The PDK used here is ASAP7 with modified .lib files: the timing, capacitance and power values were changed, while the .lef, .gds and wire RC files are unchanged. All results below are for the modified .lib, and differ from what the original PDK gives.

## config.mk

```make
export PLATFORM = asap7
export DESIGN_NAME = key_cmd_ctrl
export DESIGN_NICKNAME = d
export VERILOG_FILES = /design/src/rtl/key_cmd_ctrl.sv
export SDC_FILE = /design/constraint.sdc
export NUM_CORES = 1
export LEC_CHECK = 0
export BC_NLDM_LIB_FILES = /design/modified/asap7sc7p5t_AO_RVT_FF_nldm_211120.lib /design/modified/asap7sc7p5t_INVBUF_RVT_FF_nldm_220122.lib /design/modified/asap7sc7p5t_OA_RVT_FF_nldm_211120.lib /design/modified/asap7sc7p5t_SIMPLE_RVT_FF_nldm_211120.lib /design/modified/asap7sc7p5t_SEQ_RVT_FF_nldm_220123.lib
export BUFFER_PORTS_ARGS = -buffer_cell BUFx2_ASAP7_75t_R
export CORE_MARGIN = 1.5
export CORE_UTILIZATION = 45
export CORNER = BC
export DETAILED_ROUTE_END_ITERATION = 12
export HOLD_SLACK_MARGIN = 6.0
export PLACE_DENSITY = 0.68
export REMOVE_ABC_BUFFERS = 1
export SYNTH_ARGS = -nofsm -noshare
export SYNTH_HDL_FRONTEND = slang
export SYNTH_SLANG_ARGS = --single-unit
```

## constraint.sdc

```tcl
# times in ps, capacitances in fF
create_clock -name clk -period 170 [get_ports clk]
set_input_delay 34 -clock clk [delete_from_list [all_inputs] [get_ports clk]]
set_output_delay 34 -clock clk [all_outputs]
set_load 0.5 [all_outputs]
```

## src/rtl/key_cmd_ctrl.sv

```systemverilog
// Front-panel key-command sequencer: classifies single-key presses as short, long
// or auto-repeat and hands them to the debugger core through a one-entry output register.
//
//  state    | meaning
//  ---------+--------------------------------------------------------------
//  IDLE     | no key down, armed for a new press
//  PRESS    | single key held, counting toward the long-press threshold
//  REPEAT   | long command issued, counting toward the next auto-repeat
//  WAIT_REL | press finished or chord seen, waiting for all keys released
module key_cmd_ctrl #(
    parameter int LONG_CYC   = 1000,
    parameter int REPEAT_CYC = 200,
    parameter int CNT_W      = 16
) (
    input  logic       clk,
    input  logic       reset,
    input  logic [3:0] sw_level,
    input  logic       cmd_ready,
    output logic       cmd_valid,
    output logic [1:0] cmd_key,
    output logic       cmd_long,
    output logic       cmd_repeat,
    output logic       overrun,
    output logic       busy
);

    typedef enum logic [1:0] {IDLE, PRESS, REPEAT, WAIT_REL} state_t;

    localparam logic [CNT_W-1:0] LONG_LAST   = CNT_W'(LONG_CYC - 1);
    localparam logic [CNT_W-1:0] REPEAT_LAST = CNT_W'(REPEAT_CYC - 1);

    state_t           state, state_nxt;
    logic [CNT_W-1:0] cnt, cnt_nxt;
    logic [1:0]       key, key_nxt;
    logic [1:0]       press_idx;
    logic             onehot, held, released;
    logic             issue, issue_long, issue_rep;

    assign onehot   = (sw_level != 4'd0) && ((sw_level & (sw_level - 4'd1)) == 4'd0);
    assign held     = (sw_level == (4'b0001 << key));
    assign released = (sw_level == 4'd0);
    assign busy     = (state != IDLE);

    always_comb begin
        press_idx = 2'd0;
        case (sw_level)
            4'b0010: press_idx = 2'd1;
            4'b0100: press_idx = 2'd2;
            4'b1000: press_idx = 2'd3;
            default: press_idx = 2'd0;
        endcase
    end

    always_comb begin
        state_nxt  = state;
        cnt_nxt    = cnt;
        key_nxt    = key;
        issue      = 1'b0;
        issue_long = 1'b0;
        issue_rep  = 1'b0;
        case (state)
            IDLE: begin
                if (onehot) begin
                    key_nxt   = press_idx;
                    cnt_nxt   = '0;
                    state_nxt = PRESS;
                end else if (!released) begin
                    state_nxt = WAIT_REL;
                end
            end
            PRESS: begin
                if (held) begin
                    if (cnt == LONG_LAST) begin
                        issue      = 1'b1;
                        issue_long = 1'b1;
                        cnt_nxt    = '0;
                        state_nxt  = REPEAT;
                    end else begin
                        cnt_nxt = cnt + CNT_W'(1);
                    end
                end else if (released) begin
                    issue     = 1'b1;
                    state_nxt = WAIT_REL;
                end else begin
                    state_nxt = WAIT_REL;
                end
            end
            REPEAT: begin
                if (held) begin
                    if (cnt == REPEAT_LAST) begin
                        issue      = 1'b1;
                        issue_long = 1'b1;
                        issue_rep  = 1'b1;
                        cnt_nxt    = '0;
                    end else begin
                        cnt_nxt = cnt + CNT_W'(1);
                    end
                end else begin
                    state_nxt = WAIT_REL;
                end
            end
            WAIT_REL: begin
                if (released) state_nxt = IDLE;
            end
            default: state_nxt = IDLE;
        endcase
    end

    always_ff @(posedge clk or posedge reset) begin
        if (reset) begin
            state <= IDLE;
            cnt   <= '0;
            key   <= 2'd0;
        end else begin
            state <= state_nxt;
            cnt   <= cnt_nxt;
            key   <= key_nxt;
        end
    end

    // The FSM never waits on the core: a command arriving while one is still
    // pending and not being taken this cycle is dropped and flagged.
    always_ff @(posedge clk or posedge reset) begin
        if (reset) begin
            cmd_valid  <= 1'b0;
            cmd_key    <= 2'd0;
            cmd_long   <= 1'b0;
            cmd_repeat <= 1'b0;
            overrun    <= 1'b0;
        end else begin
            overrun <= 1'b0;
            if (issue) begin
                if (!cmd_valid || cmd_ready) begin
                    cmd_valid  <= 1'b1;
                    cmd_key    <= key;
                    cmd_long   <= issue_long;
                    cmd_repeat <= issue_rep;
                end else begin
                    overrun <= 1'b1;
                end
            end else if (cmd_valid && cmd_ready) begin
                cmd_valid <= 1'b0;
            end
        end
    end

endmodule

```

## asap7_excerpts/config.mk

```make
# Excerpt of asap7/config.mk
# A value set with ?= is a default, which the design's own settings replace.
export DONT_USE_CELLS          = *x1p*_ASAP7* *xp*_ASAP7*
export DONT_USE_CELLS          += SDF* ICG*
export PLACE_DENSITY ?= 0.60
export MIN_ROUTING_LAYER       ?= M2
export MIN_CLK_ROUTING_LAYER   ?= M4
export MAX_ROUTING_LAYER       ?= M7
```

## asap7_excerpts/tech.lef

```lef
# Excerpt of asap7/lef/asap7_tech_1x_201209.lef
LAYER M1
  TYPE ROUTING ;
  DIRECTION VERTICAL ;
  PITCH 0.036 ;
  WIDTH 0.018 ;
END M1
LAYER M2
  TYPE ROUTING ;
  DIRECTION HORIZONTAL ;
  WIDTH 0.018 ;
  PITCH 0.045 0.036 ;
END M2
LAYER M3
  TYPE ROUTING ;
  DIRECTION VERTICAL ;
  PITCH 0.036 ;
  WIDTH 0.018 ;
END M3
LAYER M4
  TYPE ROUTING ;
  DIRECTION HORIZONTAL ;
  PITCH 0.048 ;
  WIDTH 0.024 ;
END M4
LAYER M5
  TYPE ROUTING ;
  DIRECTION VERTICAL ;
  PITCH 0.048 ;
  WIDTH 0.024 ;
END M5
LAYER M6
  TYPE ROUTING ;
  DIRECTION HORIZONTAL ;
  PITCH 0.064 ;
  WIDTH 0.032 ;
END M6
LAYER M7
  TYPE ROUTING ;
  DIRECTION VERTICAL ;
  PITCH 0.064 ;
  WIDTH 0.032 ;
  TYPE ROUTING ;
  DIRECTION VERTICAL ;
END M7
# Excerpt of asap7/lef/asap7sc7p5t_28_R_1x_220121a.lef
SITE asap7sc7p5t
  CLASS CORE ;
  SIZE 0.054 BY 0.270 ;
END asap7sc7p5t
```

## asap7_excerpts/setRC.tcl

```tcl
# Excerpt of asap7/setRC.tcl
# Resistance in kohm and capacitance in fF, per um of wire. Final timing uses extracted values instead.
set_layer_rc -layer M2 -resistance 4.62311E-02 -capacitance 1.84542E-01
set_layer_rc -layer M3 -resistance 3.63251E-02 -capacitance 1.53955E-01
set_layer_rc -layer M4 -resistance 2.03083E-02 -capacitance 1.89434E-01
set_layer_rc -layer M5 -resistance 1.93005E-02 -capacitance 1.71593E-01
set_layer_rc -layer M6 -resistance 1.18619E-02 -capacitance 1.76146E-01
set_layer_rc -layer M7 -resistance 1.25311E-02 -capacitance 1.47030E-01
set_wire_rc -signal -resistance 3.23151E-02 -capacitance 1.73323E-01
set_wire_rc -clock -resistance 5.13971E-02 -capacitance 1.44549E-01
```

## asap7_excerpts/modified/cells.lib

```liberty
/* Modified .lib (not the original ASAP7 values) */
/* An excerpt, not the whole library; the values are the modified ones that the flow read. Cells:
   for some kinds of gate, the type with the most total area after synthesis of run 1. Some cells of
   the worst setup path after synthesis of run 1 are included. Delay tables are given for some arcs
   of that path, cut to the rows and columns near its slews and loads. Of an arc's conditions, only
   those that set its delay on the path are kept. The other tables are samples, cut to their first
   index points. Units and nominal conditions, the same in each file, are given once. Other cells,
   attributes and tables are omitted. */
/* /design/modified/asap7sc7p5t_AO_RVT_FF_nldm_211120.lib (modified) */
library (asap7sc7p5t_AO_RVT_FF_nldm_211120) {
  delay_model : table_lookup;
  capacitive_load_unit (1,ff);
  leakage_power_unit : "1pW";
  time_unit : "1ps";
  voltage_unit : "1V";
  nom_voltage : 0.77;
  lu_table_template (delay_template_7x7_x1) {
    variable_1 : input_net_transition;
    variable_2 : total_output_net_capacitance;
  }
  cell (AO21x1_ASAP7_75t_R) {
    area : 0.08748;
    leakage_power () {
      value : 32.806;
    }
    pin (Y) {
      direction : output;
      function : "(A1 * A2) + (B)";
    }
    pin (A1) {
      direction : input;
      capacitance : 0.626208;
      rise_capacitance : 0.626208;
      fall_capacitance : 0.617713;
    }
    pin (A2) {
      direction : input;
      capacitance : 0.640515;
      rise_capacitance : 0.640515;
      fall_capacitance : 0.640341;
    }
    pin (B) {
      direction : input;
      capacitance : 0.640808;
      rise_capacitance : 0.633086;
      fall_capacitance : 0.640808;
    }
  }
  cell (AOI22x1_ASAP7_75t_R) {
    area : 0.1458;
    pin (Y) {
      direction : output;
      function : "(!A1 * !B1) + (!A1 * !B2) + (!A2 * !B1) + (!A2 * !B2)";
      timing () {
        related_pin : "A2";
        timing_sense : negative_unate;
        timing_type : combinational;
        when : "(A1 * !B1 * B2)";
        cell_rise (delay_template_7x7_x1) {
          index_1 ("10, 20");
          index_2 ("0.72, 1.44");
          values ( \
            "9.05637, 10.7559", \
            "11.3292, 13.4832" \
          );
        }
      }
    }
    pin (A1) {
      direction : input;
      capacitance : 1.2109;
      rise_capacitance : 1.2109;
      fall_capacitance : 1.19374;
    }
    pin (A2) {
      direction : input;
      capacitance : 1.34831;
      rise_capacitance : 1.34831;
      fall_capacitance : 1.34788;
    }
    pin (B1) {
      direction : input;
      capacitance : 1.11422;
      rise_capacitance : 1.11348;
      fall_capacitance : 1.11422;
    }
    pin (B2) {
      direction : input;
      capacitance : 1.26105;
      rise_capacitance : 1.24629;
      fall_capacitance : 1.26105;
    }
  }
}
/* /design/modified/asap7sc7p5t_INVBUF_RVT_FF_nldm_220122.lib (modified) */
library (asap7sc7p5t_INVBUF_RVT_FF_nldm_211120) {
  lu_table_template (delay_template_7x7_x1) {
    variable_1 : input_net_transition;
    variable_2 : total_output_net_capacitance;
  }
  power_lut_template (power_template_7x7_x1) {
    variable_1 : input_transition_time;
    variable_2 : total_output_net_capacitance;
  }
  cell (BUFx2_ASAP7_75t_R) {
    area : 0.0729;
    leakage_power () {
      value : 77.411;
    }
    pin (Y) {
      direction : output;
      function : "A";
      timing () {
        related_pin : "A";
        timing_sense : positive_unate;
        timing_type : combinational;
        cell_rise (delay_template_7x7_x1) {
          index_1 ("5, 10, 20");
          index_2 ("1.44, 2.88, 5.76");
          values ( \
            "7.57147, 8.93602, 11.3557", \
            "8.48125, 9.84232, 12.2634", \
            "10.0935, 11.4461, 13.8611" \
          );
        }
      }
    }
    pin (A) {
      direction : input;
      capacitance : 0.55396;
      rise_capacitance : 0.55396;
      fall_capacitance : 0.553638;
    }
  }
  cell (INVx1_ASAP7_75t_R) {
    area : 0.04374;
    leakage_power () {
      value : 20.222;
    }
    pin (Y) {
      direction : output;
      function : "!A";
      timing () {
        related_pin : "A";
        timing_sense : negative_unate;
        timing_type : combinational;
        cell_rise (delay_template_7x7_x1) {
          index_1 ("5, 10, 20");
          index_2 ("0.72, 1.44, 2.88");
          values ( \
            "4.73622, 6.5371, 10.0635", \
            "6.08402, 8.07062, 11.5811", \
            "7.99143, 10.6302, 14.7884" \
          );
        }
      }
      internal_power () {
        related_pin : "A";
        rise_power (power_template_7x7_x1) {
          index_1 ("5, 10, 20");
          index_2 ("0.72, 1.44, 2.88");
          values ( \
            "0.113963, 0.117372, 0.120168", \
            "0.109727, 0.111778, 0.113854", \
            "0.111207, 0.112008, 0.112677" \
          );
        }
      }
    }
    pin (A) {
      direction : input;
      capacitance : 0.492276;
      rise_capacitance : 0.492248;
      fall_capacitance : 0.492276;
    }
  }
}
/* /design/modified/asap7sc7p5t_OA_RVT_FF_nldm_211120.lib (modified) */
library (asap7sc7p5t_OA_RVT_FF_nldm_211120) {
  lu_table_template (delay_template_7x7_x1) {
    variable_1 : input_net_transition;
    variable_2 : total_output_net_capacitance;
  }
  cell (OAI21x1_ASAP7_75t_R) {
    area : 0.11664;
    leakage_power () {
      value : 64.1022;
    }
    pin (Y) {
      direction : output;
      function : "(!A1 * !A2) + (!B)";
      timing () {
        related_pin : "A1";
        timing_sense : negative_unate;
        timing_type : combinational;
        cell_rise (delay_template_7x7_x1) {
          index_1 ("5, 10");
          index_2 ("0.72, 1.44");
          values ( \
            "6.09928, 7.63203", \
            "7.30362, 8.81232" \
          );
        }
      }
    }
    pin (A1) {
      direction : input;
      capacitance : 1.31356;
      rise_capacitance : 1.31356;
      fall_capacitance : 1.29842;
    }
    pin (A2) {
      direction : input;
      capacitance : 1.14366;
      rise_capacitance : 1.14227;
      fall_capacitance : 1.14366;
    }
    pin (B) {
      direction : input;
      capacitance : 1.46162;
      rise_capacitance : 1.46097;
      fall_capacitance : 1.46162;
    }
  }
}
/* /design/modified/asap7sc7p5t_SIMPLE_RVT_FF_nldm_211120.lib (modified) */
library (asap7sc7p5t_SIMPLE_RVT_FF_nldm_250407) {
  lu_table_template (delay_template_7x7) {
    variable_1 : input_net_transition;
    variable_2 : total_output_net_capacitance;
  }
  power_lut_template (power_template_7x7) {
    variable_1 : input_transition_time;
    variable_2 : total_output_net_capacitance;
  }
  cell (AND3x1_ASAP7_75t_R) {
    area : 0.08748;
    cell_leakage_power : 47.0721;
    leakage_power () {
      value : 47.0721;
    }
    pin (Y) {
      direction : output;
      function : "(A * B * C)";
      timing () {
        related_pin : "A";
        timing_sense : positive_unate;
        timing_type : combinational;
        cell_rise (delay_template_7x7) {
          index_1 ("5, 10, 20");
          index_2 ("0.72, 1.44");
          values ( \
            "9.94133, 11.557", \
            "10.7339, 12.3406", \
            "12.3049, 13.9201" \
          );
        }
      }
    }
    pin (A) {
      direction : input;
      capacitance : 0.659855;
      rise_capacitance : 0.658946;
      fall_capacitance : 0.659855;
    }
    pin (B) {
      direction : input;
      capacitance : 0.618571;
      rise_capacitance : 0.618571;
      fall_capacitance : 0.607289;
    }
    pin (C) {
      direction : input;
      capacitance : 0.651871;
      rise_capacitance : 0.651871;
      fall_capacitance : 0.639813;
    }
  }
  cell (NAND2x1_ASAP7_75t_R) {
    area : 0.08748;
    cell_leakage_power : 64.9903;
    leakage_power () {
      value : 64.9903;
    }
    pin (Y) {
      direction : output;
      function : "(!A) + (!B)";
      timing () {
        related_pin : "A";
        timing_sense : negative_unate;
        timing_type : combinational;
        cell_rise (delay_template_7x7) {
          index_1 ("5, 10");
          index_2 ("0.72, 1.44");
          values ( \
            "4.96316, 6.24461", \
            "6.01215, 7.30125" \
          );
        }
      }
    }
    pin (A) {
      direction : input;
      capacitance : 1.06819;
      rise_capacitance : 1.06819;
      fall_capacitance : 1.03486;
    }
    pin (B) {
      direction : input;
      capacitance : 1.06974;
      rise_capacitance : 1.06815;
      fall_capacitance : 1.06974;
    }
  }
  cell (NOR2x1_ASAP7_75t_R) {
    area : 0.08748;
    cell_leakage_power : 27.9825;
    leakage_power () {
      value : 27.9825;
    }
    pin (Y) {
      direction : output;
      function : "(!A * !B)";
      timing () {
        related_pin : "A";
        timing_sense : negative_unate;
        timing_type : combinational;
        cell_rise (delay_template_7x7) {
          index_1 ("5, 10");
          index_2 ("0.72, 1.44");
          values ( \
            "6.72714, 8.60009", \
            "7.93548, 9.86821" \
          );
        }
      }
    }
    pin (A) {
      direction : input;
      capacitance : 0.947813;
      rise_capacitance : 0.915893;
      fall_capacitance : 0.947813;
    }
    pin (B) {
      direction : input;
      capacitance : 0.960645;
      rise_capacitance : 0.960645;
      fall_capacitance : 0.95894;
    }
  }
  cell (OR3x1_ASAP7_75t_R) {
    area : 0.08748;
    cell_leakage_power : 38.5876;
    leakage_power () {
      value : 38.5876;
    }
    pin (Y) {
      direction : output;
      function : "(A) + (B) + (C)";
      timing () {
        related_pin : "A";
        timing_sense : positive_unate;
        timing_type : combinational;
        cell_fall (delay_template_7x7) {
          index_1 ("10, 20, 40, 80");
          index_2 ("1.44, 2.88, 5.76");
          values ( \
            "14.5962, 17.4502, 22.4017", \
            "16.5032, 19.3573, 24.3109", \
            "19.5456, 22.4731, 27.5271", \
            "24.0186, 26.967, 32.041" \
          );
        }
      }
      internal_power () {
        related_pin : "C";
        rise_power (power_template_7x7) {
          index_1 ("5, 10");
          index_2 ("0.72, 1.44");
          values ( \
            "0.166942, 0.172405", \
            "0.162786, 0.16713" \
          );
        }
      }
    }
    pin (A) {
      direction : input;
      capacitance : 0.594862;
      rise_capacitance : 0.594862;
      fall_capacitance : 0.593745;
    }
    pin (B) {
      direction : input;
      capacitance : 0.558;
      rise_capacitance : 0.547329;
      fall_capacitance : 0.558;
    }
    pin (C) {
      direction : input;
      capacitance : 0.588104;
      rise_capacitance : 0.576178;
      fall_capacitance : 0.588104;
    }
  }
  cell (OR4x1_ASAP7_75t_R) {
    area : 0.10206;
    pin (Y) {
      direction : output;
      function : "(A) + (B) + (C) + (D)";
      timing () {
        related_pin : "D";
        timing_sense : positive_unate;
        timing_type : combinational;
        cell_fall (delay_template_7x7) {
          index_1 ("5, 10");
          index_2 ("1.44, 2.88");
          values ( \
            "18.9979, 22.1516", \
            "19.5292, 22.6795" \
          );
        }
      }
    }
    pin (A) {
      direction : input;
      capacitance : 0.597806;
      rise_capacitance : 0.597806;
      fall_capacitance : 0.596396;
    }
    pin (B) {
      direction : input;
      capacitance : 0.558417;
      rise_capacitance : 0.547951;
      fall_capacitance : 0.558417;
    }
    pin (C) {
      direction : input;
      capacitance : 0.557224;
      rise_capacitance : 0.545696;
      fall_capacitance : 0.557224;
    }
    pin (D) {
      direction : input;
      capacitance : 0.573703;
      rise_capacitance : 0.56117;
      fall_capacitance : 0.573703;
    }
  }
  cell (TIEHIx1_ASAP7_75t_R) {
    area : 0.04374;
    cell_leakage_power : 0.415126;
    leakage_power () {
      value : 0.415126;
    }
    pin (H) {
      direction : output;
      function : "1";
    }
  }
  cell (XNOR2x2_ASAP7_75t_R) {
    area : 0.16038;
    cell_leakage_power : 83.3571;
    leakage_power () {
      value : 83.3571;
    }
    pin (Y) {
      direction : output;
      function : "(A * B) + (!A * !B)";
      timing () {
        related_pin : "A";
        timing_sense : non_unate;
        timing_type : combinational;
        cell_rise (delay_template_7x7) {
          index_1 ("5, 10, 20");
          index_2 ("1.44, 2.88, 5.76");
          values ( \
            "13.0632, 14.4917, 17.0563", \
            "13.7911, 15.223, 17.785", \
            "15.0651, 16.4952, 19.0638" \
          );
        }
      }
    }
    pin (A) {
      direction : input;
      capacitance : 0.952371;
      rise_capacitance : 0.94673;
      fall_capacitance : 0.952371;
    }
    pin (B) {
      direction : input;
      capacitance : 0.892619;
      rise_capacitance : 0.892619;
      fall_capacitance : 0.808031;
    }
  }
}
/* /design/modified/asap7sc7p5t_SEQ_RVT_FF_nldm_220123.lib (modified) */
library (asap7sc7p5t_SEQ_RVT_FF_nldm_220123) {
  lu_table_template (delay_template_7x7) {
    variable_1 : input_net_transition;
    variable_2 : total_output_net_capacitance;
  }
  power_lut_template (passive_power_template_7x1) {
    variable_1 : input_transition_time;
  }
  cell (DFFASRHQNx1_ASAP7_75t_R) {
    area : 0.37908;
    leakage_power () {
      value : 85.802;
    }
    pin (QN) {
      direction : output;
      function : "IQN";
      timing () {
        related_pin : "CLK";
        timing_sense : non_unate;
        timing_type : rising_edge;
        cell_fall (delay_template_7x7) {
          index_1 ("5, 10, 20");
          index_2 ("2.88, 5.76");
          values ( \
            "45.8215, 55.2621", \
            "47.3286, 56.7664", \
            "50.0771, 59.5154" \
          );
        }
      }
    }
    pin (CLK) {
      direction : input;
      capacitance : 0.452837;
      rise_capacitance : 0.452837;
      fall_capacitance : 0.452662;
      internal_power () {
        when : "(!D * !RESETN * !SETN * !QN)";
        rise_power (passive_power_template_7x1) {
          index_1 ("5, 10, 20");
          values ( \
            "0.18732, 0.18461, 0.181984" \
          );
        }
      }
    }
    pin (D) {
      direction : input;
      capacitance : 0.561086;
      rise_capacitance : 0.561086;
      fall_capacitance : 0.55846;
    }
    pin (RESETN) {
      direction : input;
      capacitance : 0.722618;
      rise_capacitance : 0.722618;
      fall_capacitance : 0.720273;
    }
    pin (SETN) {
      direction : input;
      capacitance : 1.04801;
      rise_capacitance : 1.0459;
      fall_capacitance : 1.04801;
    }
    ff (IQN,IQNN) {
      clear : "!SETN";
      clocked_on : "CLK";
      next_state : "!D";
      preset : "!RESETN";
    }
  }
}
```

# results with the modified .lib
### Cells and area after synthesis of run 1, for the excerpt's cell types

Cells by type:

| library cell | count | total area (sq um) |
|---|---|---|
| DFFASRHQNx1 | 26 | 9.856 |
| OR3x1 | 16 | 1.400 |
| INVx1 | 27 | 1.181 |
| NOR2x1 | 12 | 1.050 |
| OAI21x1 | 8 | 0.933 |
| AND3x1 | 10 | 0.875 |
| AO21x1 | 10 | 0.875 |
| XNOR2x2 | 5 | 0.802 |
| NAND2x1 | 7 | 0.612 |
| OR4x1 | 6 | 0.612 |
| AOI22x1 | 4 | 0.583 |
| BUFx2 | 6 | 0.437 |
| TIEHIx1 | 1 | 0.044 |
| types not in the excerpt (19) | 55 | 6.269 |
| total | 193 | 25.530 |

### Worst setup path after synthesis of run 1, arc by arc

Ideal clock, no wire load.

| start of the path | value |
|---|---|
| path type | flip-flop to flip-flop |
| clock arrival at the launching flip-flop | 0.0 ps |

Arcs:

| library cell | pins | edges | input slew (ps) | fanout | output load (fF) | arc delay (ps) |
|---|---|---|---|---|---|---|
| DFFASRHQNx1 | CLK -> QN | rise -> fall | 0.0 | 5 | 3.76 | 47.2 |
| OR3x1 | A -> Y | fall -> fall | 30.4 | 4 | 2.90 | 21.0 |
| OR5x1 | E -> Y | fall -> fall | 13.0 | 1 | 0.57 | 21.5 |
| OR4x1 | D -> Y | fall -> fall | 7.1 | 2 | 1.51 | 19.4 |
| AO211x2 | C -> Y | fall -> fall | 9.7 | 2 | 1.33 | 15.8 |
| AO21x1 | A2 -> Y | fall -> fall | 6.9 | 2 | 1.65 | 15.4 |
| AO21x1 | A1 -> Y | fall -> fall | 10.7 | 3 | 3.34 | 21.2 |
| AOI22x1 | A2 -> Y | fall -> rise | 18.2 | 1 | 0.56 | 10.5 |

| end of the path | value |
|---|---|
| arrival | 172.0 ps |
| required time | 155.1 ps |
| path slack | -16.9 ps |

# results with the modified .lib
==> flow_summary.toml, run 1 <==
[cts]
cts.htree.levels = 1
path_clk_slew_ps = 21
insertion_delay_ps = 23
root_buffer = "BUFx2"
cts_buffer_depth = 2
cts_num_sinks = 26
cts-buffers-inserted = 3
cts_tree = "done"
hold_buffers = 0

[grt]
grt_use_total_pct = 5.57
first_global_vias = 1843
grt_max_degree = 27
grt_overflow_total = 0
grt_pass1_wl_um = 820

[setup_path]
crit_slowest_cell = "DFFASRHQNx1"
crit_start = "key[1]$_DFFE_PP0P_"
crit_path_end_kind = "flop"
rrSetupSlack_ps = -6
cp_data_required_time_ps = 181
cp_top_family = "compound AO/OA/AOI/OAI gates"
worstPathMaxFanout = 3
r2r-end = "cmd_key[0]$_DFFE_PP0P_"
r2r_cells = 8
cpPeakStageDelay_ps = 43
worstReg2RegStart = "key[1]$_DFFE_PP0P_"
cp.arrival_ps = 187
cp-start-kind = "flop"
crit_chain = "OR2x2 -> OR3x1 -> OA33x2 -> BUFx3 -> AO211x2 -> AO21x1 -> AO21x2 -> AOI22x1"
criticalPathCategory = "flop to flop"
crit_buf_inv = 1

[power_and_ir_drop]
pwr-share-clk_pct = 18.7
net-switching-power_uw = 226
power.internal_uw = 275
p_sw_share_pct = 45.1
sequentialPowerShare_pct = 32.8
peakVddDrop_mv = 3.63
power_leakage_nw = 13.7
pwr-share-comb_pct = 48.4
p_per_area_nw_per_um2 = 15100
p_total_uw = 501

[sta]
min_period_ps = 176
setup_ws_ps = -6.22
min_period_over_period_pct = 104
worst_clock_skew_ps = 3.10
slew_violations = 0
rsz0062_at_grt = "yes"
finalHoldWorstSlack_ps = 14.6
hold_viol_final = 0
max_slew_margin_pct = 87.8
setup_viol = 8
tightest_slew_ps = 39.0
fmax_mhz = 5670

[floorplan]
core_area_um2 = 54.7
io_pins = 14
fp.dieW_um = 10.5
fp.dieArea_um2 = 111
start_util_pct = 46.7
std_cell_rows = 27
fp.dieH_um = 10.5

[synthesis]
synth_cell_type_count = 32
synthSimpleGateAreaFrac_pct = 27.2
ys_ff_latch = 26
synth-async-reset-ratio_pct = 100
avgSynthCellArea_um2 = 0.132
ys.warnings.count = 1
synthAdderAreaFrac_pct = 0
syn-cell-area_um2 = 25.5
synth-compound-area-share_pct = 21.6
ys.flop_type = "DFFASRHQNx1"
synth-xor-area-share_pct = 5.03
ys_seq_area_share_pct = 38.6
syn_inst = 193
synth_comb_area_leader = "simple AND/OR/NAND/NOR gates"

[detailed_routing]
via_count = 1941
vias_per_cell = 5.90
drc_errors = 0
dr.pass1.iters = 3
wl_per_cell_um = 1.48
ant_nets = 0
drt-initial-drc-count = 30
routed_wl_um = 487

[final_layout]
area_growth_pct = 29.8
nets = 283
multiInputGateArea_um2 = 13.8
regArea_um2 = 9.86
final_layout_size_suffix_gt1_share_pct = 39.6
nFillCells = 316
diodes = 0

[place]
routabilityCongestion = 0.523
port_buffers = 13
dp_hpwl_um = 391

[run_status]
violations = "setup timing"
outcome = "complete, but fails checks"

[worst_hold_path]
hold_path_class = "input pin to asynchronous set/reset pin"

[flow_run]
drv_cap = 0
-- flip-flops by register name, summed over array words and instances (netlist names) --
register    count
cnt            16
cmd_key         2
key             2
state           2
cmd_long        1
cmd_repeat      1
cmd_valid       1
overrun         1
-- synthesized netlist by cell type (2+ instances only) --
master / n / share of area, %
AND2x2: 9 / 3.1
OA22x2: 2 / 1.1
AND3x1: 10 / 3.4
AND4x1: 5 / 2.0
OR2x2: 7 / 2.4
AOI22x1: 4 / 2.3
OR5x1: 2 / 0.91
NOR2x1: 12 / 4.1
AOI211x1: 2 / 1.4
AOI21x1: 3 / 1.4
OR3x1: 16 / 5.5
OA21x2: 7 / 2.8
OA211x2: 4 / 1.8
NAND2x1: 7 / 2.4
INVx1: 27 / 4.6
XNOR2x2: 5 / 3.1
AO21x2: 3 / 1.2
AO21x1: 10 / 3.4
DFFASRHQNx1: 26 / 39
OR4x1: 6 / 2.4
XOR2x2: 3 / 1.9
OAI21x1: 8 / 3.7
BUFx2: 6 / 1.7
-- worst max-delay path by stage --
stage	to	cells after the start
after detailed placement	cmd_key[1]$_DFFE_PP0P_	7
final	cmd_key[0]$_DFFE_PP0P_	8
after global routing	cmd_key[0]$_DFFE_PP0P_	8
after global placement	cmd_key[1]$_DFFE_PP0P_	7
after floorplan	cmd_key[0]$_DFFE_PP0P_	7
after CTS	cmd_key[0]$_DFFE_PP0P_	8
-- worst register-to-register path: cells and delay by family, from the launching register on --
| kind | cells | stage delay [ps] |
|---|---|---|
| AOI/OAI and AO/OA | 5 | 87 |
| DFF | 1 | 43 |
| and+or+nand+nor | 2 | 26 |
| buffers and inverters | 1 | 9 |
-- cell type report --
cell class                      count  area share (%)
Sequential cell                    26            29.7
Tie cell                           26            3.43
Timing Repair Buffer               61            16.1
Clock buffer                        3           0.660
Tap cell                           54            4.75
Inverter                           27            3.56
Clock inverter                      1           0.264
Multi-Input combinational cell    131            41.5
-- power groups by stage --
stage	sequential (mW)	combinational (mW)	clock (mW)
finish	0.165	0.243	0.0940
global route	0.168	0.256	0.102
CTS	0.165	0.243	0.0959
detailed placement	0.168	0.241	0
global placement	0.167	0.240	0
floorplan	0.198	0.118	0
-- cell families (layout without fill, tap and decap cells) --
kind of cell / after synthesis / in the layout
and+or+nand+nor: 76 / 76
AOI/OAI and AO/OA: 47 / 47
buffers and inverters: 35 / 92
DFF: 26 / 26
xor gates and xnor gates: 8 / 8
other: 1 / 26
-- through the flow --
step | instances | util (%) | area [um^2] | setup WS [ps] | TNS (ps)
detailed placement | 321 | 59.3 | 32.5 | -7.97 | -41.4
finish | 329 | 60.6 | 33.1 | -6.22 | -22.9
floorplan | 210 | - | 25.9 | -16.9 | -151
global route | 329 | 60.6 | 33.1 | -10.2 | -82.3
CTS | 329 | 60.6 | 33.1 | -4.87 | -19.8
global placement | 321 | 59.3 | 32.5 | -5.37 | -26.5
-- timing repair --
item | in CTS | in global routing
pin swaps | 18 | 0
setup buffers | 4 | 0
resized for setup | 1 | 0
setup endpoints to repair | 14 | 18
-- placed cells by master, fill, tap and decap left out, types with 2 or more instances in the layout --
master	netlist	routed
AND2x2	9	9
BUFx6f	1	3
BUFx2	6	16
OR2x2	7	7
OR3x1	16	16
OA21x2	7	7
OA211x2	4	4
OA22x2	2	2
AND4x1	5	5
AOI211x1	2	2
OAI21x1	8	8
AND3x1	10	10
NAND2x1	7	7
XNOR2x2	5	5
AOI21x1	3	3
TIEHIx1	1	26
DFFASRHQNx1	26	26
NOR2x1	12	12
OR5x1	2	2
INVx1	27	27
AO21x1	10	9
BUFx3	0	45
XOR2x2	3	3
OR4x1	6	6
AOI22x1	4	4
AO21x2	3	4
-- routing by layer --
metal / global-route usage (%) / wire (um)
M6: 0 / 0
M2: 12.2 / 201
M5: 1.21 / 10
M7: 0 / 0
M3: 12.3 / 253
M4: 0.949 / 21
No activity file was read; power rests on OpenSTA's default activity.
==> run 2: changes to the inputs <==
==> constraint.sdc (replaced) <==
# times in ps, capacitances in fF
create_clock -name clk -period 170 [get_ports clk]
set_input_delay 17 -clock clk [delete_from_list [all_inputs] [get_ports clk]]
set_output_delay 17 -clock clk [all_outputs]
set_load 0.5 [all_outputs]
# results with the modified .lib
==> flow_summary.toml, run 2 (synthesized netlist as in run 1, its figures left out) <==
[sta]
slew_violations = 0
tightest_slew_ps = 38.8
setup_ws_ps = -5.58
min_period_ps = 176
fmax_mhz = 5700
rsz0062_at_grt = "yes"
hold_viol_final = 0
max_slew_margin_pct = 87.9
min_period_over_period_pct = 103
worst_clock_skew_ps = 1.91
setup_viol = 11

[power_and_ir_drop]
peakVddDrop_mv = 3.73
power_leakage_nw = 13.6
p_per_area_nw_per_um2 = 15600
p_total_uw = 518

[final_layout]
final_cell_mix = "BUFx3, INVx1, DFFASRHQNx1, TIEHIx1, BUFx2"
finalNonFillerCells = 325
multiInputGateArea_um2 = 13.9
regArea_um2 = 9.86
diodes = 0
regMostFlops = "cnt"
nets = 279
final_layout_size_suffix_gt1_share_pct = 39.9
layout_commonest_cell = "BUFx3"
area_growth_pct = 29.9
nFillCells = 313
largest_register_ff_count = 16

[detailed_routing]
drc_errors = 0
via_count = 1964
vias_per_cell = 6.04
wl_m2_um = 190
wl_m3_um = 249
wl_per_cell_um = 1.50
wl_m4_um = 34
routed_wl_um = 487
drt-initial-drc-count = 29
dr.pass1.iters = 3
ant_nets = 0

[floorplan]
fp.dieArea_um2 = 111
std_cell_rows = 27
core_area_um2 = 54.7
fp.dieW_um = 10.5
io_pins = 14
fp.dieH_um = 10.5
start_util_pct = 46.7

[setup_path]
crit_path_end_kind = "flop"
cp_data_required_time_ps = 181
worstReg2RegStart = "key[0]$_DFFE_PP0P_"
r2r-end = "cnt[8]$_DFFE_PP0P_"
cp-start-kind = "flop"
worstPathMaxFanout = 4
r2r_cells = 8
criticalPathCategory = "flop to flop"
cp.arrival_ps = 186
rrSetupSlack_ps = -6

[grt]
first_global_vias = 1840
grt_max_degree = 27
grt_pass1_wl_um = 812
grt_use_total_pct = 5.52
grt_overflow_total = 0

[worst_hold_path]
hold_path_class = "input pin to flop"
min_path_cells = 3
hp-start = "sw_level[0]"
min_to = "key[1]$_DFFE_PP0P_"

[flow_run]
drv_cap = 0

[cts]
cts_tree = "done"
cts_buffer_depth = 2
cts.htree.levels = 1
cts-buffers-inserted = 3
cts_num_sinks = 26
root_buffer = "BUFx2"
path_clk_slew_ps = 18
insertion_delay_ps = 21

[run_status]
violations = "setup timing"
outcome = "complete, but fails checks"

[place]
place_inst = 315
routabilityCongestion = 0.513
port_buffers = 13
dp_hpwl_um = 380
run 2: worst max-delay path by stage:
stage,startpoint,endpoint,slack (ps),depth (start not counted)
after floorplan,cnt[0]$_DFFE_PP0P_,cmd_key[0]$_DFFE_PP0P_,-17,7
after global placement,cnt[1]$_DFFE_PP0P_,cmd_key[1]$_DFFE_PP0P_,-5,7
after detailed placement,cnt[1]$_DFFE_PP0P_,cmd_key[1]$_DFFE_PP0P_,-8,7
after CTS,cnt[1]$_DFFE_PP0P_,cmd_key[1]$_DFFE_PP0P_,-5,7
after global routing,cnt[1]$_DFFE_PP0P_,cmd_key[1]$_DFFE_PP0P_,-9,7
final,key[0]$_DFFE_PP0P_,cnt[8]$_DFFE_PP0P_,-6,8
run 2: metrics by stage:
stage / setup WS (ps) / setup TNS [ps] / hold slack (ps) / utilization, % / cell area, um^2
floorplan: -16.9 / -151 / 18.8 / - / 25.9
global placement: -5.30 / -17.4 / 28.1 / 58.5 / 32.0
detailed placement: -7.58 / -26.8 / 28.0 / 58.5 / 32.0
CTS: -5.11 / -26.0 / 6.32 / 59.8 / 32.7
global route: -8.97 / -79.8 / 8.39 / 60.6 / 33.2
finish: -5.58 / -38.5 / 8.77 / 60.6 / 33.2
run 2: timing repair:
action | CTS | global route
setup endpoints to repair | 12 | 18
hold endpoints to repair | 26 | 3
hold buffers | 1 | 1
setup buffers | 2 | 3
pin swaps | 19 | 10
resized for setup | 1 | 4
run 2: area by class of cell:
cell class | count | area share, %
inverter | 27 | 3.61
tap | 54 | 4.75
timing repair buffer | 57 | 15.3
clock buffer | 4 | 1.19
sequential | 26 | 29.7
tie | 26 | 3.43
multi-input combinational | 131 | 42.0
run 2: power breakdown:
group	switching (mW)	total [mW]	internal, mW
clock	0.0665	0.110	0.0436
sequential	0.0245	0.165	0.140
combinational	0.132	0.243	0.111
total	0.223	0.518	0.295
run 2: routing by layer:
layer	track usage [%]	vias to the layer above	part of all wire [%]
M6	0	0	0
M3	11.5	81	51
M2	12.6	1077	39
M5	1.51	0	2.7
M4	0.913	11	7.0
M7	0	-	0
M1	-	795	-
run 2: critical path: stages (launching register included):
cell and delay, ps:
DFFASRHQNx1 45, BUFx3 10, OR3x1 13, OA33x2 26, AO21x2 21, AO21x2 18
BUFx6f 8, XOR2x2 14, AND2x2 8
==> run 3: changes to the inputs <==
--- a/config.mk
+++ b/config.mk
@@ -6,13 +6,13 @@
 export NUM_CORES = 1
 export LEC_CHECK = 0
 export BC_NLDM_LIB_FILES = /design/modified/asap7sc7p5t_AO_RVT_FF_nldm_211120.lib /design/modified/asap7sc7p5t_INVBUF_RVT_FF_nldm_220122.lib /design/modified/asap7sc7p5t_OA_RVT_FF_nldm_211120.lib /design/modified/asap7sc7p5t_SIMPLE_RVT_FF_nldm_211120.lib /design/modified/asap7sc7p5t_SEQ_RVT_FF_nldm_220123.lib
-export BUFFER_PORTS_ARGS = -buffer_cell BUFx2_ASAP7_75t_R
 export CORE_MARGIN = 1.5
 export CORE_UTILIZATION = 45
 export CORNER = BC
 export DETAILED_ROUTE_END_ITERATION = 12
+export DONT_BUFFER_PORTS = 1
 export HOLD_SLACK_MARGIN = 6.0
-export PLACE_DENSITY = 0.68
+export PLACE_DENSITY = 0.65
 export REMOVE_ABC_BUFFERS = 1
 export SYNTH_ARGS = -nofsm -noshare
 export SYNTH_HDL_FRONTEND = slang
# results with the modified .lib
==> flow_summary.toml, run 3 (synthesized netlist as in run 1, its figures left out) <==
[final_layout]
finalNonFillerCells = 319
nFillCells = 315
diodes = 0
area_growth_pct = 27.9
layout_commonest_cell = "BUFx3"
regMostFlops = "cnt"
final_layout_size_suffix_gt1_share_pct = 38.1
final_cell_mix = "BUFx3, INVx1, DFFASRHQNx1, TIEHIx1, OR3x1"
nets = 274
largest_register_ff_count = 16

[grt]
grt_max_degree = 27
grt_use_total_pct = 5.60
grt_overflow_total = 0
grt_pass1_wl_um = 815
first_global_vias = 1810

[sta]
fin_tns_setup_ps = -39.7
slew_violations = 0
min_period_ps = 177
rsz0062_at_grt = "yes"
worst_clock_skew_ps = 2.11
max_slew_margin_pct = 87.7
tightest_slew_ps = 39.4
setup_ws_ps = -7.21
setup_viol = 12
hold_viol_final = 0
min_period_over_period_pct = 104
fmax_mhz = 5640

[detailed_routing]
wl_m4_um = 34
dr.pass1.iters = 2
ant_nets = 0
via_count = 1998
top_layer_used = "M5"
drt-initial-drc-count = 47
wl_per_cell_um = 1.57
wl_m3_um = 252
drc_errors = 0
wl_m2_um = 201
routed_wl_um = 501
vias_per_cell = 6.26

[power_and_ir_drop]
p_total_uw = 485
pwr-share-clk_pct = 17.4
p_sw_share_pct = 44.7
p_per_area_nw_per_um2 = 14800
peakVddDrop_mv = 4.14
power.internal_uw = 268
sequentialPowerShare_pct = 34.2
power_leakage_nw = 14.0
net-switching-power_uw = 216
pwr-share-comb_pct = 48.3

[place]
port_buffers = 0
place_inst = 300
dp_hpwl_um = 375
routabilityCongestion = 0.530

[floorplan]
io_pins = 14
fp.dieArea_um2 = 111
fp.dieW_um = 10.5
start_util_pct = 46.7
core_area_um2 = 54.7
fp.dieH_um = 10.5
std_cell_rows = 27

[setup_path]
r2r-end = "cmd_key[0]$_DFFE_PP0P_"
rrSetupSlack_ps = -7
cp_data_required_time_ps = 179
cp-start-kind = "flop"
cp.arrival_ps = 186
worstPathMaxFanout = 4
worstReg2RegStart = "cnt[1]$_DFFE_PP0P_"
r2r_cells = 7
criticalPathCategory = "flop to flop"
crit_path_end_kind = "flop"
crit_start = "cnt[1]$_DFFE_PP0P_"
setup.worst_path.end = "cmd_key[0]$_DFFE_PP0P_"

[cts]
cts_buffer_depth = 2
cts-buffers-inserted = 3
insertion_delay_ps = 21
cts_num_sinks = 26
root_buffer = "BUFx2"
path_clk_slew_ps = 18
cts_tree = "done"
cts.htree.levels = 1

[run_status]
outcome = "complete, but fails checks"
violations = "setup timing"

[flow_run]
drv_cap = 0

[worst_hold_path]
hold_path_class = "input pin to asynchronous set/reset pin"
[run 3: changes by cell type in the layout (fill, tap and decap cells not counted), sizes merged]
cell,change
BUF,-6
[run 3: what timing repair did]
item / CTS / global route
resized for setup: 3 / 3
cloned: 0 / 0
hold buffers: 7 / 0
endpoints found under the hold margin: 29 / 0
setup buffers: 6 / 4
pin swaps: 16 / 13
endpoints found under the setup margin: 21 / 20
[run 3: worst min path at each step]
stage / endpoint / start / cells past startpoint
2_1_floorplan: key[1]$_DFFE_PP0P_ / sw_level[1] / 2
3_3_place_gp: key[1]$_DFFE_PP0P_ / sw_level[1] / 2
3_5_place_dp: key[1]$_DFFE_PP0P_ / sw_level[1] / 2
4_1_cts: cnt[15]$_DFFE_PP0P_ / reset / 4
5_1_grt: overrun$_DFF_PP0_ / reset / 4
6_report: cmd_long$_DFFE_PP0P_ / reset / 4
[run 3: worst max-delay path, stage by stage, from the launching register on]
cell and delay, ps:
DFFASRHQNx1 43, OR3x2 20, OR5x1 21, OR4x1 19, AO211x2 16, AO21x1 15, AO21x2 20, AOI22x1 10
[run 3: final cells by class]
class | instances | area, um^2 | share of cell area [%]
Clock buffer | 3 | 0.219 | 0.670
Tap cell | 54 | 1.57 | 4.82
Inverter | 27 | 1.18 | 3.62
Timing Repair Buffer | 52 | 4.80 | 14.7
Tie cell | 26 | 1.14 | 3.48
Sequential cell | 26 | 9.86 | 30.2
Multi-Input combinational cell | 131 | 13.9 | 42.5
[run 3: stage by stage]
stage	cell area [um^2]	setup slack, ps	utilization (%)	hold slack, ps
finish	32.7	-7.21	59.7	4.67
global route	32.7	-11.6	59.7	6.31
CTS	32.2	-7.78	58.9	6.11
detailed placement	30.9	-12.4	56.5	20.5
global placement	30.9	-10.0	56.5	20.1
floorplan	25.9	-16.9	-	18.8
[run 3: metal layers]
metal,track usage [%],vias up
M7,0,-
M6,0,0
M4,1.24,12
M5,1.32,0
M3,11.3,107
M2,13.2,1095
M1,-,784
[run 3: power by group through the flow]
stage,Combinational (mW),Sequential (mW),Clock (mW)
after floorplan,0.118,0.198,0
after global placement,0.224,0.168,0
after detailed placement,0.224,0.169,0
after CTS,0.231,0.166,0.0862
after global routing,0.247,0.169,0.0913
final,0.234,0.166,0.0845
